`src/rtl/fdl_thermo_ctrl.sv`:
```
// rtl/fdl_thermo_ctrl.sv - fine delay line thermometer-code loop controller
// Ports:
//   clk_in       rising-edge clock
//   rst          synchronous active-high reset
//   en           loop enable
//   pd_up/pd_dn  phase detector requests for more/less delay
//   Q            registered thermometer code to the FDL, ones filled from the MSB
//   update       one-cycle pulse when Q changes
//   coarse_inc   one-cycle pulse when the fine range wraps upward
//   coarse_dec   one-cycle pulse when the fine range wraps downward
//   lock         registered; loop is dithering around its final position
module fdl_thermo_ctrl #(
   parameter int FILT_LEN = 8,
   parameter int VOTE_TH  = 5,
   parameter int SETTLE   = 4,
   parameter int LOCK_CNT = 4
) (
   input  logic       clk_in,
   input  logic       rst,
   input  logic       en,
   input  logic       pd_up,
   input  logic       pd_dn,
   output logic [5:0] Q,
   output logic       update,
   output logic       coarse_inc,
   output logic       coarse_dec,
   output logic       lock
);

   typedef enum logic [1:0] {S_IDLE, S_ACCUM, S_DECIDE, S_SETTLE} state_t;
   typedef enum logic [1:0] {DIR_NONE, DIR_UP, DIR_DN} dir_t;

   localparam logic [7:0]  SMP_LAST = 8'(FILT_LEN - 1);
   localparam logic [7:0]  VOTE     = 8'(VOTE_TH);
   localparam logic [15:0] SET_LAST = 16'(SETTLE - 1);
   localparam logic [7:0]  LOCK_TH  = 8'(LOCK_CNT);
   localparam logic [5:0]  ALL_ONES = 6'h3F;

   state_t      state_q, state_d;
   dir_t        last_dir_q, last_dir_d;
   logic [7:0]  smp_cnt_q, smp_cnt_d;
   logic [7:0]  up_cnt_q, up_cnt_d;
   logic [7:0]  dn_cnt_q, dn_cnt_d;
   logic [15:0] set_cnt_q, set_cnt_d;
   logic [7:0]  rev_cnt_q, rev_cnt_d;
   logic [2:0]  lvl_q, lvl_d;
   logic [5:0]  q_q, q_d;
   logic        update_q, update_d;
   logic        coarse_inc_q, coarse_inc_d;
   logic        coarse_dec_q, coarse_dec_d;
   logic        lock_q, lock_d;
   logic [7:0]  rev_inc;

   always_comb begin
      state_d      = state_q;
      last_dir_d   = last_dir_q;
      smp_cnt_d    = smp_cnt_q;
      up_cnt_d     = up_cnt_q;
      dn_cnt_d     = dn_cnt_q;
      set_cnt_d    = set_cnt_q;
      rev_cnt_d    = rev_cnt_q;
      lvl_d        = lvl_q;
      lock_d       = lock_q;
      update_d     = 1'b0;
      coarse_inc_d = 1'b0;
      coarse_dec_d = 1'b0;
      // saturating increment so rev_cnt never wraps back below the lock threshold
      rev_inc      = (rev_cnt_q < LOCK_TH) ? rev_cnt_q + 8'd1 : rev_cnt_q;

      if (!en) begin
         // dropping enable discards the window; position and direction history survive
         state_d   = S_IDLE;
         rev_cnt_d = 8'd0;
         lock_d    = 1'b0;
      end else begin
         case (state_q)
            S_IDLE: begin
               state_d   = S_ACCUM;
               smp_cnt_d = 8'd0;
               up_cnt_d  = 8'd0;
               dn_cnt_d  = 8'd0;
            end
            S_ACCUM: begin
               smp_cnt_d = smp_cnt_q + 8'd1;
               if (pd_up && !pd_dn) up_cnt_d = up_cnt_q + 8'd1;
               if (pd_dn && !pd_up) dn_cnt_d = dn_cnt_q + 8'd1;
               if (smp_cnt_q == SMP_LAST) state_d = S_DECIDE;
            end
            S_DECIDE: begin
               state_d   = S_SETTLE;
               set_cnt_d = 16'd0;
               if (up_cnt_q >= VOTE) begin
                  update_d   = 1'b1;
                  last_dir_d = DIR_UP;
                  if (lvl_q == 3'd6) begin
                     lvl_d        = 3'd0;
                     coarse_inc_d = 1'b1;
                     rev_cnt_d    = 8'd0;
                  end else begin
                     lvl_d     = lvl_q + 3'd1;
                     rev_cnt_d = (last_dir_q == DIR_DN) ? rev_inc : 8'd0;
                  end
               end else if (dn_cnt_q >= VOTE) begin
                  update_d   = 1'b1;
                  last_dir_d = DIR_DN;
                  if (lvl_q == 3'd0) begin
                     lvl_d        = 3'd6;
                     coarse_dec_d = 1'b1;
                     rev_cnt_d    = 8'd0;
                  end else begin
                     lvl_d     = lvl_q - 3'd1;
                     rev_cnt_d = (last_dir_q == DIR_UP) ? rev_inc : 8'd0;
                  end
               end else begin
                  rev_cnt_d = rev_inc;
               end
               lock_d = (rev_cnt_d >= LOCK_TH);
            end
            S_SETTLE: begin
               set_cnt_d = set_cnt_q + 16'd1;
               if (set_cnt_q == SET_LAST) begin
                  state_d   = S_ACCUM;
                  smp_cnt_d = 8'd0;
                  up_cnt_d  = 8'd0;
                  dn_cnt_d  = 8'd0;
               end
            end
            default: state_d = S_IDLE;
         endcase
      end

      q_d = ALL_ONES << (3'd6 - lvl_d);
   end

   always_ff @(posedge clk_in) begin
      if (rst) begin
         state_q      <= S_IDLE;
         last_dir_q   <= DIR_NONE;
         smp_cnt_q    <= 8'd0;
         up_cnt_q     <= 8'd0;
         dn_cnt_q     <= 8'd0;
         set_cnt_q    <= 16'd0;
         rev_cnt_q    <= 8'd0;
         lvl_q        <= 3'd3;
         q_q          <= 6'b111000;
         update_q     <= 1'b0;
         coarse_inc_q <= 1'b0;
         coarse_dec_q <= 1'b0;
         lock_q       <= 1'b0;
      end else begin
         state_q      <= state_d;
         last_dir_q   <= last_dir_d;
         smp_cnt_q    <= smp_cnt_d;
         up_cnt_q     <= up_cnt_d;
         dn_cnt_q     <= dn_cnt_d;
         set_cnt_q    <= set_cnt_d;
         rev_cnt_q    <= rev_cnt_d;
         lvl_q        <= lvl_d;
         q_q          <= q_d;
         update_q     <= update_d;
         coarse_inc_q <= coarse_inc_d;
         coarse_dec_q <= coarse_dec_d;
         lock_q       <= lock_d;
      end
   end

   assign Q          = q_q;
   assign update     = update_q;
   assign coarse_inc = coarse_inc_q;
   assign coarse_dec = coarse_dec_q;
   assign lock       = lock_q;

endmodule

```
`config.mk`:
```
export PLATFORM = asap7
export DESIGN_NAME = fdl_thermo_ctrl
export DESIGN_NICKNAME = d
export VERILOG_FILES = /design/src/rtl/fdl_thermo_ctrl.sv
export SDC_FILE = /design/constraint.sdc
export NUM_CORES = 1
export LEC_CHECK = 0
export BUFFER_PORTS_ARGS = -buffer_cell BUFx2_ASAP7_75t_R
export CORE_MARGIN = 2
export CORE_UTILIZATION = 60
export CORNER = TC
export CTS_CLUSTER_DIAMETER = 10
export DETAILED_ROUTE_END_ITERATION = 7
export MAX_ROUTING_LAYER = M5
export PLACE_DENSITY = 0.85
export REMOVE_ABC_BUFFERS = 1
export SLEW_MARGIN = 20
export SYNTH_ARGS = -nofsm -noshare
export SYNTH_HDL_FRONTEND = slang
export SYNTH_SLANG_ARGS = --single-unit
```
`constraint.sdc`:
```
# times in ps, capacitances in fF
create_clock -name clk_in -period 690 [get_ports clk_in]
set_input_delay 34.5 -clock clk_in [delete_from_list [all_inputs] [get_ports clk_in]]
set_output_delay 34.5 -clock clk_in [all_outputs]
set_load 1 [all_outputs]
```
==> results of run 1 <==
flip-flops by register name (all words and copies together), names as in the netlist, 2 cells and up:
register	cells
state_q	2
dn_cnt_q	8
last_dir_q	2
lvl_q	3
set_cnt_q	16
Q	6
up_cnt_q	8
rev_cnt_q	8
smp_cnt_q	8
per-layer routing:
layer | GRT usage, % | part of all wire, % | vias to the layer above
M1 | - | - | 1276
M2 | 12.8 | 41 | 1648
M3 | 11.2 | 50 | 132
M4 | 2.19 | 6.7 | 26
M5 | 1.76 | 2.7 | 0
M6 | - | 0 | 0
M7 | - | 0 | -
final cells by class:
type                            instances  area (sq um)  area share [%]
Multi-Input combinational cell        244          26.3            51.1
Timing Repair Buffer                   14          1.02            1.98
Clock buffer                           13          1.44            2.80
Clock inverter                          3         0.219           0.425
Sequential cell                        65          19.0            36.8
Tap cell                               64          1.87            3.63
Inverter                               37          1.68            3.26
power by group through the flow:
stage          clock [uW]  combinational [uW]  sequential, uW
2_1_floorplan           0                9.39             118
3_3_place_gp            0                12.5             118
3_5_place_dp            0                12.7             118
4_1_cts              78.7                12.7             113
5_1_grt              82.1                13.4             113
6_report             77.7                12.6             113
cell usage in the layout (no fill, tap or decap), drive strengths merged:
cell type and n:
OR4 10, DFFHQN 65, OR5 1, AOI221 8
OA22 2, AND5 7, OA211 1, AND3 27
AO21 15, AND2 25, AOI211 7, OR3 30
AND4 8, BUF 27, AO32 5, AOI21 8
XOR2 6, OA21 9, NAND2 26, XNOR2 8
INV 40, NOR2 22, AO221 1, AO31 1
OR2 8, OAI21 9
worst min-delay path, delay by kind of cell:
| kind | cells | cell delay [ps] |
|---|---|---|
| AOI/OAI and AO/OA | 2 | 30 |
| buffers and inverters | 1 | 16 |
| and+or+nand+nor | 1 | 12 |
worst paths after layout:
check | endpoint | slack [ps] | cells after the start
max | Q[4] | 332 | 6
min | up_cnt_q[6] | 13 | 4
max reg2reg | Q[4] | 332 | 6
min reg2reg | rev_cnt_q[4] | 53 | 1
through the flow:
stage / hold WS, ps / total power (uW) / utilization (%)
final: 12.5 / 203 / 67.3
after global routing: 11.7 / 209 / 67.3
after CTS: 11.1 / 204 / 67.3
after detailed placement: 53.5 / 131 / 65.1
after global placement: 53.9 / 131 / 65.1
after floorplan: 29.2 / 127 / -
logic make-up (layout without fill, tap and decap cells):
group,Yosys count,count (layout),synth area share (%)
simple gates,164,164,32.3
compound gates,66,66,17.6
flops,65,65,39.4
buf+inv,50,67,6.03
xor+xnor,14,14,4.66
==> results.md, run 1 <==
- Row count: 32
- Setup Buffers After CTS: 0
- Area Growth Syn to Fin: 6.91%
- Count leader, synth: DFFHQNx1
- Clock tree buffer depth: 2
- Starting DRT DRC Count: 110
- Vias in the first global route: roughly 2,800
- # H-tree levels: 3
- Via count: 3,082
- Pin count of the biggest net entering global routing: 20
- HP Class: in -> reg
- Remaining antenna violation count after routing: 0
- Wire length on M4: about 50 microns
- IO Port Bufs: 14
- Total Neg Setup Slack: 0 ps
- Least-Margin Pin Slew: approximately 110 ps
- CP Capture Type: flop
- Share of layout cells above drive strength 1: a little over a quarter
- Outcome: finished, final reports clean
- Setup WS post-layout: roughly 330 ps
- Post-synth cell types: 36
- Peak supply drop: approximately 1400 uV
- Most frequent cells after synthesis: 65 x DFFHQNx1, 34 x INVx1, 30 x OR3x1
- Worst hold path startpoint: pd_up
- Worst path bufs/invs: 1
- Num CTS Buffers: 9
- Tmin final: 358 ps
- Logic gate share of total power: ~6.2%
- Synthesis Warnings: 1
- Fin. Hold Viols: 0
- Worst-path clk slew: between 30 and 40 ps
- Number of vias per cell: around 7.0
- Sequential area share after synthesis: approximately two fifths
- Setup violators final: 0
- Antenna Cells: 0
- DRC: 0
- Area after DPL: around 50 sq um
- Max incr delay on CP: 90 ps
- Die W: between 10 and 15 microns
- Crit start category: flop
- Hold buffers post-CTS: 0
- Routed length per instance: between 1.5 and 2 microns
- Worst-path cell chain: INVx2 -> AND3x1 -> AO32x1 -> AOI211x1 -> NAND2x1 -> OA22x2
- Clock Power Share: a little under two fifths
- M3 WL post-DR: ~380 microns
- Internal power: 153 uW
- Net Sw Frac: 24.5%
- # IOs: 15
- Leak: approximately 0.046 uW
- CP max FO: 11
- RSZ-0062 raised after global routing: false
- Initial Util: approximately 63%
- Net Switching: 49.9 uW
- Reg power frac: about 56%
- Cell count after placement: roughly 420
- Die area: 168 sq um
- Synth area leaders: DFFHQNx1 39%, OR3x1 5.5%, AND3x1 4.9%
- P per Cell Area: 3950 mW/mm^2
- Core area: between 70 and 80 sq um
- Post-synth top flop: DFFHQNx1
- Worst reg2reg startpoint: state_q[1]
- Ys async rst share: 0%
- CTS tree: built
- Sink Count: 65
- Die span in y: about 13 microns
- TritonRoute pass-1 iters: 4
- Skew-Pair Late Insertion Delay: 63 ps
- Fin. max-slew vios: 0
- Yosys reg bits: 65
- DRT Wirelength: about 750 microns
- Final Instance Area: just over 50 sq um
- Post-Layout Cell Count: 440
- Crit path launch: state_q[1]
- Worst Clk Skew: 5.21 ps
- Filler cells: between 300 and 400
- Global-route wire length before repair: ~1300 microns
- Syn Inst Count: between 300 and 400
- Post-synth top area cell: DFFHQNx1
- M2 wire length: between 300 and 400 microns
- GR Overflow Total: 0
- Root Driver: BUFx2
- Cell Area, Synth: 48.1 sq um
- Crit path max-delay family: compound AO/OA/AOI/OAI gates
- Worst path arrival time: between 400 and 500 ps
- Slew HR: 66.2%
- Post-Place Setup Slack: around 340 ps
- Slowest stage cell on the critical path: DFFHQNx1
- Max Fclk: ~2800 MHz
- Post-synth top area share: about 40%
- Max_cap viols: 0
- Fin crit share: 51.8%
- CTS resizes: 0
- Global-route usage over all layers: approximately 7.5%
- GPL Wtd Cong: 0.618
- Syn_area_per_cell: around 0.13 sq um
- Post-detail-place hpwl: between 500 and 600 microns
- Post-layout net count: between 300 and 400
- CP required: approximately 740 ps
- Critical path type: reg -> reg
Note: power is estimated with default switching activity, not from simulation.
==> run 2, diff against run 1 <==
--- a/config.mk
+++ b/config.mk
@@ -5,6 +5,7 @@
 export SDC_FILE = /design/constraint.sdc
 export NUM_CORES = 1
 export LEC_CHECK = 0
+export ABC_AREA = 1
 export BUFFER_PORTS_ARGS = -buffer_cell BUFx2_ASAP7_75t_R
 export CORE_MARGIN = 2
 export CORE_UTILIZATION = 60
==> constraint.sdc (replaced) <==
# times in ps, capacitances in fF
create_clock -name clk_in -period 370 [get_ports clk_in]
set_input_delay 18.5 -clock clk_in [delete_from_list [all_inputs] [get_ports clk_in]]
set_output_delay 18.5 -clock clk_in [all_outputs]
set_load 1 [all_outputs]
==> results.md, run 2 <==
- Critical path type: reg -> reg
- Least-Margin Pin Slew: 91.6 ps (-16.6 ps)
- Post-synth top flop: DFFHQNx1
- Sink Count: 65 (unchanged)
- HP Class: in -> reg
- Crit start category: flop
- Skew-Pair Late Insertion Delay: 63 ps (about the same)
- Worst-path cell chain: AND2x2 -> AND4x1 -> AOI21x1 -> NOR2x1 -> AND2x2 -> AOI21x1 -> NOR3x1
- Power, Total: 364 uW (+79%)
- Antenna Cells: 0 (unchanged)
- Area Growth Syn to Fin: 9.17%
- Max FFs per register: 16 (unchanged)
- Outcome: finished, final reports clean
- Fin crit share: 85.8% (+34 points)
- Commonest cells after routing, fill and taps aside: 65 x DFFHQNx1, 59 x INVx1, 37 x NAND2x1, 37 x AOI21x1, 37 x NOR2x1
- # H-tree levels: 3 (unchanged)
- Number of vias per cell: 6.51 (-7.1%)
- Setup Buffers After CTS: 0 (unchanged)
- Setup violators final: 0 (unchanged)
- Cell count after placement: 490 (+16%)
- Post-detail-place hpwl: 612 microns (+14%)
- Core area: 81.8 sq um (+6.9%)
- Routed length per instance: 1.54 microns (-9.5%)
- Remaining antenna violation count after routing: 0 (unchanged)
- Syn_area_per_cell: 0.125 sq um (-7.0%)
- IO Port Bufs: 14 (unchanged)
- Reg with most FFs: set_cnt_q
- Global-route wire length before repair: 1370 microns (+7.2%)
- Filler cells: 430 (+19%)
- Row count: 33 (+3.1%)
- Synthesis Warnings: 1 (unchanged)
- Max incr delay on CP: 78 ps (-12 ps)
- Slowest stage cell on the critical path: DFFHQNx1
- Die area: 176 sq um (+4.8%)
- Synth area leaders: DFFHQNx1 37%, AOI21x1 8.4%, NAND2x1 6.3%
- CTS tree: built
- Worst Clk Skew: 7.19 ps (+1.98 ps)
- Fin. max-slew vios: 0 (unchanged)
- CP max FO: 11 (unchanged)
- Syn Inst Count: 413 (+15%)
- Ys async rst share: 0% (unchanged)
- CP Capture Type: flop
- Yosys reg bits: 65 (unchanged)
- Pin count of the biggest net entering global routing: 14 (-30%)
- Worst-path clk slew: 36 ps (+3 ps)
- Global-route usage over all layers: 7.38% (-0.076 points)
- Die span in y: 13.3 microns (+2.4%)
- Post-synth top area share: 36.8% (-2.6 points)
- Post-Layout Cell Count: 512 (+16%)
- Post-synth top area cell: DFFHQNx1
- Vias in the first global route: 3,217 (+14%)
- Worst path arrival time: 364 ps (-45 ps)
- Peak supply drop: 2380 uV (+71%)
- Post-synth cell types: 29 (-19%)
- Initial Util: 63.0% (about the same)
- GR Overflow Total: 0 (unchanged)
- Max Fclk: 3150 MHz (+13%)
- RSZ-0062 raised after global routing: false
- Max_cap viols: 0 (unchanged)
- Count leader, synth: DFFHQNx1
- Post-layout net count: 446 (+19%)
- P per Cell Area: 6480 mW/mm^2 (+64%)
- Tmin final: 318 ps (-40.1 ps)
- Sequential area share after synthesis: 36.8% (-2.6 points)
- DRT Wirelength: 790 microns (+5.3%)
- Slew HR: 71.4% (+5.2 points)
- Leak: 0.0508 uW (+10%)
- CP required: 417 ps (-325 ps)
- DRC: 0 (unchanged)
- Most frequent cells after synthesis: 65 x DFFHQNx1, 59 x INVx1, 37 x AOI21x1, 37 x NAND2x1, 37 x NOR2x1
- Share of layout cells above drive strength 1: 22.9% (-4.0 points)
- Starting DRT DRC Count: 56 (-49%)
- Total Neg Setup Slack: 0 ps (unchanged)
- GPL Wtd Cong: 0.603 (-2.5%)
- # IOs: 15 (unchanged)
- Root Driver: BUFx2
- Clock tree buffer depth: 2 (unchanged)
- Die W: 13.3 microns (+2.4%)
- Commonest non-fill, non-tap cell in the layout: DFFHQNx1
- Via count: 3,331 (+8.1%)
- Num CTS Buffers: 9 (unchanged)
- TritonRoute pass-1 iters: 2 (-2)
- Cell Area, Synth: 51.5 sq um (+7.0%)
- Fin. Hold Viols: 0 (unchanged)
## run 2: changes by cell type in the layout (fill, tap and decap cells not counted), moves of 7 or more
cell | before | now
NOR2x1 | 21 | 37
XNOR2x2 | 8 | 1
INVx1 | 34 | 59
NAND2x1 | 25 | 37
AO21x1 | 13 | 26
AOI221x1 | 8 | 1
AOI21x1 | 8 | 37
NAND3x1 | 0 | 12
BUFx2 | 23 | 30
OR3x1 | 30 | 11
## run 2: kinds of logic (layout without fill, tap and decap cells)
logic type | Yosys count | in the layout | share of synthesized area (%)
compound gates | 93 | 93 | 19.8
xor+xnor | 11 | 11 | 3.42
simple gates | 171 | 171 | 33.0
buf+inv | 73 | 106 | 6.96
flops | 65 | 65 | 36.8
## run 2: area by class of cell
class	instances	area (sq um)	share of cell area [%]
Tap cell	66	1.92	3.42
Clock buffer	13	1.25	2.23
Sequential cell	65	19.0	33.7
Timing Repair Buffer	26	1.98	3.53
Clock inverter	3	0.248	0.441
Inverter	64	2.90	5.16
Multi-Input combinational cell	275	29.0	51.5
## run 2: worst paths after layout
check / startpoint / to / slack (ps) / cells after the start
worst max-delay path: set_cnt_q[14] / dn_cnt_q[2] / 52 / 7
worst min-delay path: pd_dn / dn_cnt_q[2] / 13 / 4
worst max register to register: set_cnt_q[14] / dn_cnt_q[2] / 52 / 7
worst min register to register: rev_cnt_q[3] / rev_cnt_q[3] / 53 / 1
## run 2: repair_timing
action	4_1_cts	5_1_grt
hold buffers	6	0
endpoints found under the hold margin	8	0
resized for setup	0	0
## run 2: per-layer routing
layer	global-route usage, %	up-vias	routed length (microns)
M7	-	-	0
M6	-	0	0
M5	1.44	0	13
M4	1.49	14	43
M3	11.5	101	390
M2	13.0	1812	342
M1	-	1404	-
## run 2: report_power, final
group	internal (uW)	total, uW	switching (uW)
sequential	207	209	1.65
combinational	6.32	20.8	14.5
clock	58.2	135	76.5
total	272	364	92.6
## run 2: critical path: cells and delay by family, from the launching register on
kind             cells  cell delay (ps)
flip-flops           1               78
AO/OA/AOI/OAI        2               37
AND/OR/NAND/NOR      5              183
## run 2: per-stage QoR
stage,hold WS (ps),util (%),setup WS (ps),instance area [sq um]
after floorplan,13.2,-,41.5,50.8
after global placement,53.2,66.4,65.4,54.3
after detailed placement,53.9,66.4,60.7,54.3
after CTS,11.4,68.8,55.9,56.2
after global routing,10.9,68.8,42.2,56.2
final,12.8,68.8,52.5,56.2
==> run 3, diff against run 2 <==
--- a/config.mk
+++ b/config.mk
@@ -8,12 +8,12 @@
 export ABC_AREA = 1
 export BUFFER_PORTS_ARGS = -buffer_cell BUFx2_ASAP7_75t_R
 export CORE_MARGIN = 2
-export CORE_UTILIZATION = 60
+export CORE_UTILIZATION = 38
 export CORNER = TC
 export CTS_CLUSTER_DIAMETER = 10
 export DETAILED_ROUTE_END_ITERATION = 7
 export MAX_ROUTING_LAYER = M5
-export PLACE_DENSITY = 0.85
+export PLACE_DENSITY = 0.61
 export REMOVE_ABC_BUFFERS = 1
 export SLEW_MARGIN = 20
 export SYNTH_ARGS = -nofsm -noshare
==> results.md, run 3 (synthesized netlist as in run 2, its figures left out) <==
- Outcome: finished, final reports clean
- Commonest cells after routing, fill and taps aside: 65 x DFFHQNx1, 59 x INVx1, 37 x NAND2x1, 37 x AOI21x1, 37 x NOR2x1
- Worst reg2reg startpoint: set_cnt_q[14]
- Starting DRT DRC Count: 95 (+70%)
- Area after DPL: 54.7 sq um (+0.81%)
- HP Class: in -> reg
- Worst Clk Skew: 4.17 ps (-3.01 ps)
- Final Instance Area: 57.6 sq um (+2.5%)
- Max Fclk: 3120 MHz (-0.87%)
- Core area: 131 sq um (+60%)
- P per Cell Area: 7590 mW/mm^2 (+17%)
- DRT Wirelength: 841 microns (+6.5%)
- Fin crit share: 86.6% (+0.75 points)
- DRC: 0 (unchanged)
- Sink Count: 65 (unchanged)
- Share of layout cells above drive strength 1: 22.7% (-0.17 points)
- Pin count of the biggest net entering global routing: 15 (+1)
- CP max FO: 13 (+2)
- Multi-input logic area: 29.0 sq um (unchanged)
- Cell count after placement: 507 (+3.5%)
- Filler cells: 669 (+56%)
- Area Growth Syn to Fin: 11.9%
- Num CTS Buffers: 9 (unchanged)
- Power, Total: 438 uW (+20%)
- Crit start category: flop
- Fin. max-slew vios: 0 (unchanged)
- Worst-path clk slew: 24 ps (-12 ps)
- Die span in y: 15.6 microns (+18%)
- Reg with most FFs: set_cnt_q
- Global-route usage over all layers: 5.76% (-1.6 points)
- Via count: 3,254 (-2.3%)
- Post-detail-place hpwl: 625 microns (+2.3%)
- RSZ-0062 raised after global routing: false
- Worst path arrival time: 372 ps (+8 ps)
- TritonRoute pass-1 iters: 2 (unchanged)
- Row count: 42 (+27%)
- CTS resizes: 0 (unchanged)
- Slew HR: 67.4% (-4.0 points)
- Antenna Cells: 0 (unchanged)
- IO Port Bufs: 14 (unchanged)
- Flop2flop setup slack: 50 ps (-3 ps)
- Total Neg Setup Slack: 0 ps (unchanged)
- Worst reg2reg path depth: 7 (unchanged)
- Max_cap viols: 0 (unchanged)
- Initial Util: 39.3% (-24 points)
- CP Capture Type: flop
- Peak supply drop: 2750 uV (+16%)
- Max FFs per register: 16 (unchanged)
- # H-tree levels: 3 (unchanged)
- Leak: 0.0524 uW (+3.2%)
- Root Driver: BUFx4
- Setup violators final: 0 (unchanged)
- GR Overflow Total: 0 (unchanged)
- Number of vias per cell: 6.15 (-5.5%)
- CTS tree: built
- FF/Latch Area: 19.0 sq um (unchanged)
- GPL Wtd Cong: 0.562 (-6.8%)
- Post-Layout Cell Count: 529 (+3.3%)
- Vias in the first global route: 3,170 (-1.5%)
- Global-route wire length before repair: 1410 microns (+2.5%)
- Die area: 245 sq um (+39%)
- Skew-Pair Late Insertion Delay: 63 ps (about the same)
- Post-layout net count: 445 (-0.22%)
- Crit path launch: set_cnt_q[14]
- Least-Margin Pin Slew: 104 ps (+12.8 ps)
- Hold depth: 4 (unchanged)
- Routed length per instance: 1.59 microns (+3.0%)
- Crit path to: dn_cnt_q[4]
- Commonest non-fill, non-tap cell in the layout: DFFHQNx1
- Reg2reg end: dn_cnt_q[4]
- # IOs: 15 (unchanged)
- Die W: 15.6 microns (+18%)
- Clock tree buffer depth: 2 (unchanged)
- Tmin final: 320 ps (+2.78 ps)
- Critical path type: reg -> reg
- Remaining antenna violation count after routing: 0 (unchanged)
- Fin. Hold Viols: 0 (unchanged)
- CP required: 422 ps (+5 ps)
==> run 3: changes by cell type in the layout (fill, tap and decap cells not counted) <==
| cell | delta |
|---|---|
| BUFx2 | -10 |
| BUFx4 | +9 |
| BUFx24 | +2 |
| BUFx3 | -1 |
| BUFx4f | -1 |
| INVx5 | -1 |
| INVx6 | +1 |
==> run 3: through the flow <==
stage	setup slack [ps]	util, %	hold WS, ps
final	49.7	44.0	13.1
after global routing	40.3	44.0	8.27
after CTS	48.9	44.0	10.3
after detailed placement	49.0	41.8	53.3
after global placement	52.9	41.8	53.0
after floorplan	41.5	-	13.2
==> run 3: layout make-up <==
| type | count | area share, % |
|---|---|---|
| Clock inverter | 3 | 0.455 |
| Inverter | 64 | 5.03 |
| Multi-Input combinational cell | 275 | 50.3 |
| Timing Repair Buffer | 25 | 3.29 |
| Sequential cell | 65 | 32.9 |
| Clock buffer | 13 | 3.82 |
| Tap cell | 84 | 4.25 |
==> run 3: timing repair <==
item                                    4_1_cts  5_1_grt
endpoints found under the setup margin        0        0
setup buffers                                 0        0
endpoints found under the hold margin         8        0
hold buffers                                  6        0
==> run 3: worst max-delay path, stage by stage (launching register included) <==
cell	delay, ps
DFFHQNx1	74
AND2x2	30
AND4x1	33
AOI21x1	18
NOR2x1	54
BUFx3	47
AND3x1	30
OA21x2	21
==> run 3: worst min-delay path by stage <==
stage / startpoint / end / slack (ps)
finish: en / set_cnt_q[12] / 13
global route: pd_dn / dn_cnt_q[2] / 8
CTS: pd_dn / dn_cnt_q[2] / 10
detailed placement: rev_cnt_q[3] / rev_cnt_q[3] / 53
global placement: rev_cnt_q[3] / rev_cnt_q[3] / 53
floorplan: rst / dn_cnt_q[0] / 13
==> run 3: power breakdown <==
part,internal [uW],switching [uW]
Clock,124,83.7
Sequential,208,1.63
Combinational,6.12,14.5
==> run 3: metal layers <==
layer  global-route usage [%]  vias up  wire [microns]
M5                       1.91        0              28
M7                          -        -               0
M2                       9.74     1757             352
M3                       8.55       77             415
M1                          -     1402               -
M6                          -        0               0
M4                       1.37       18              44
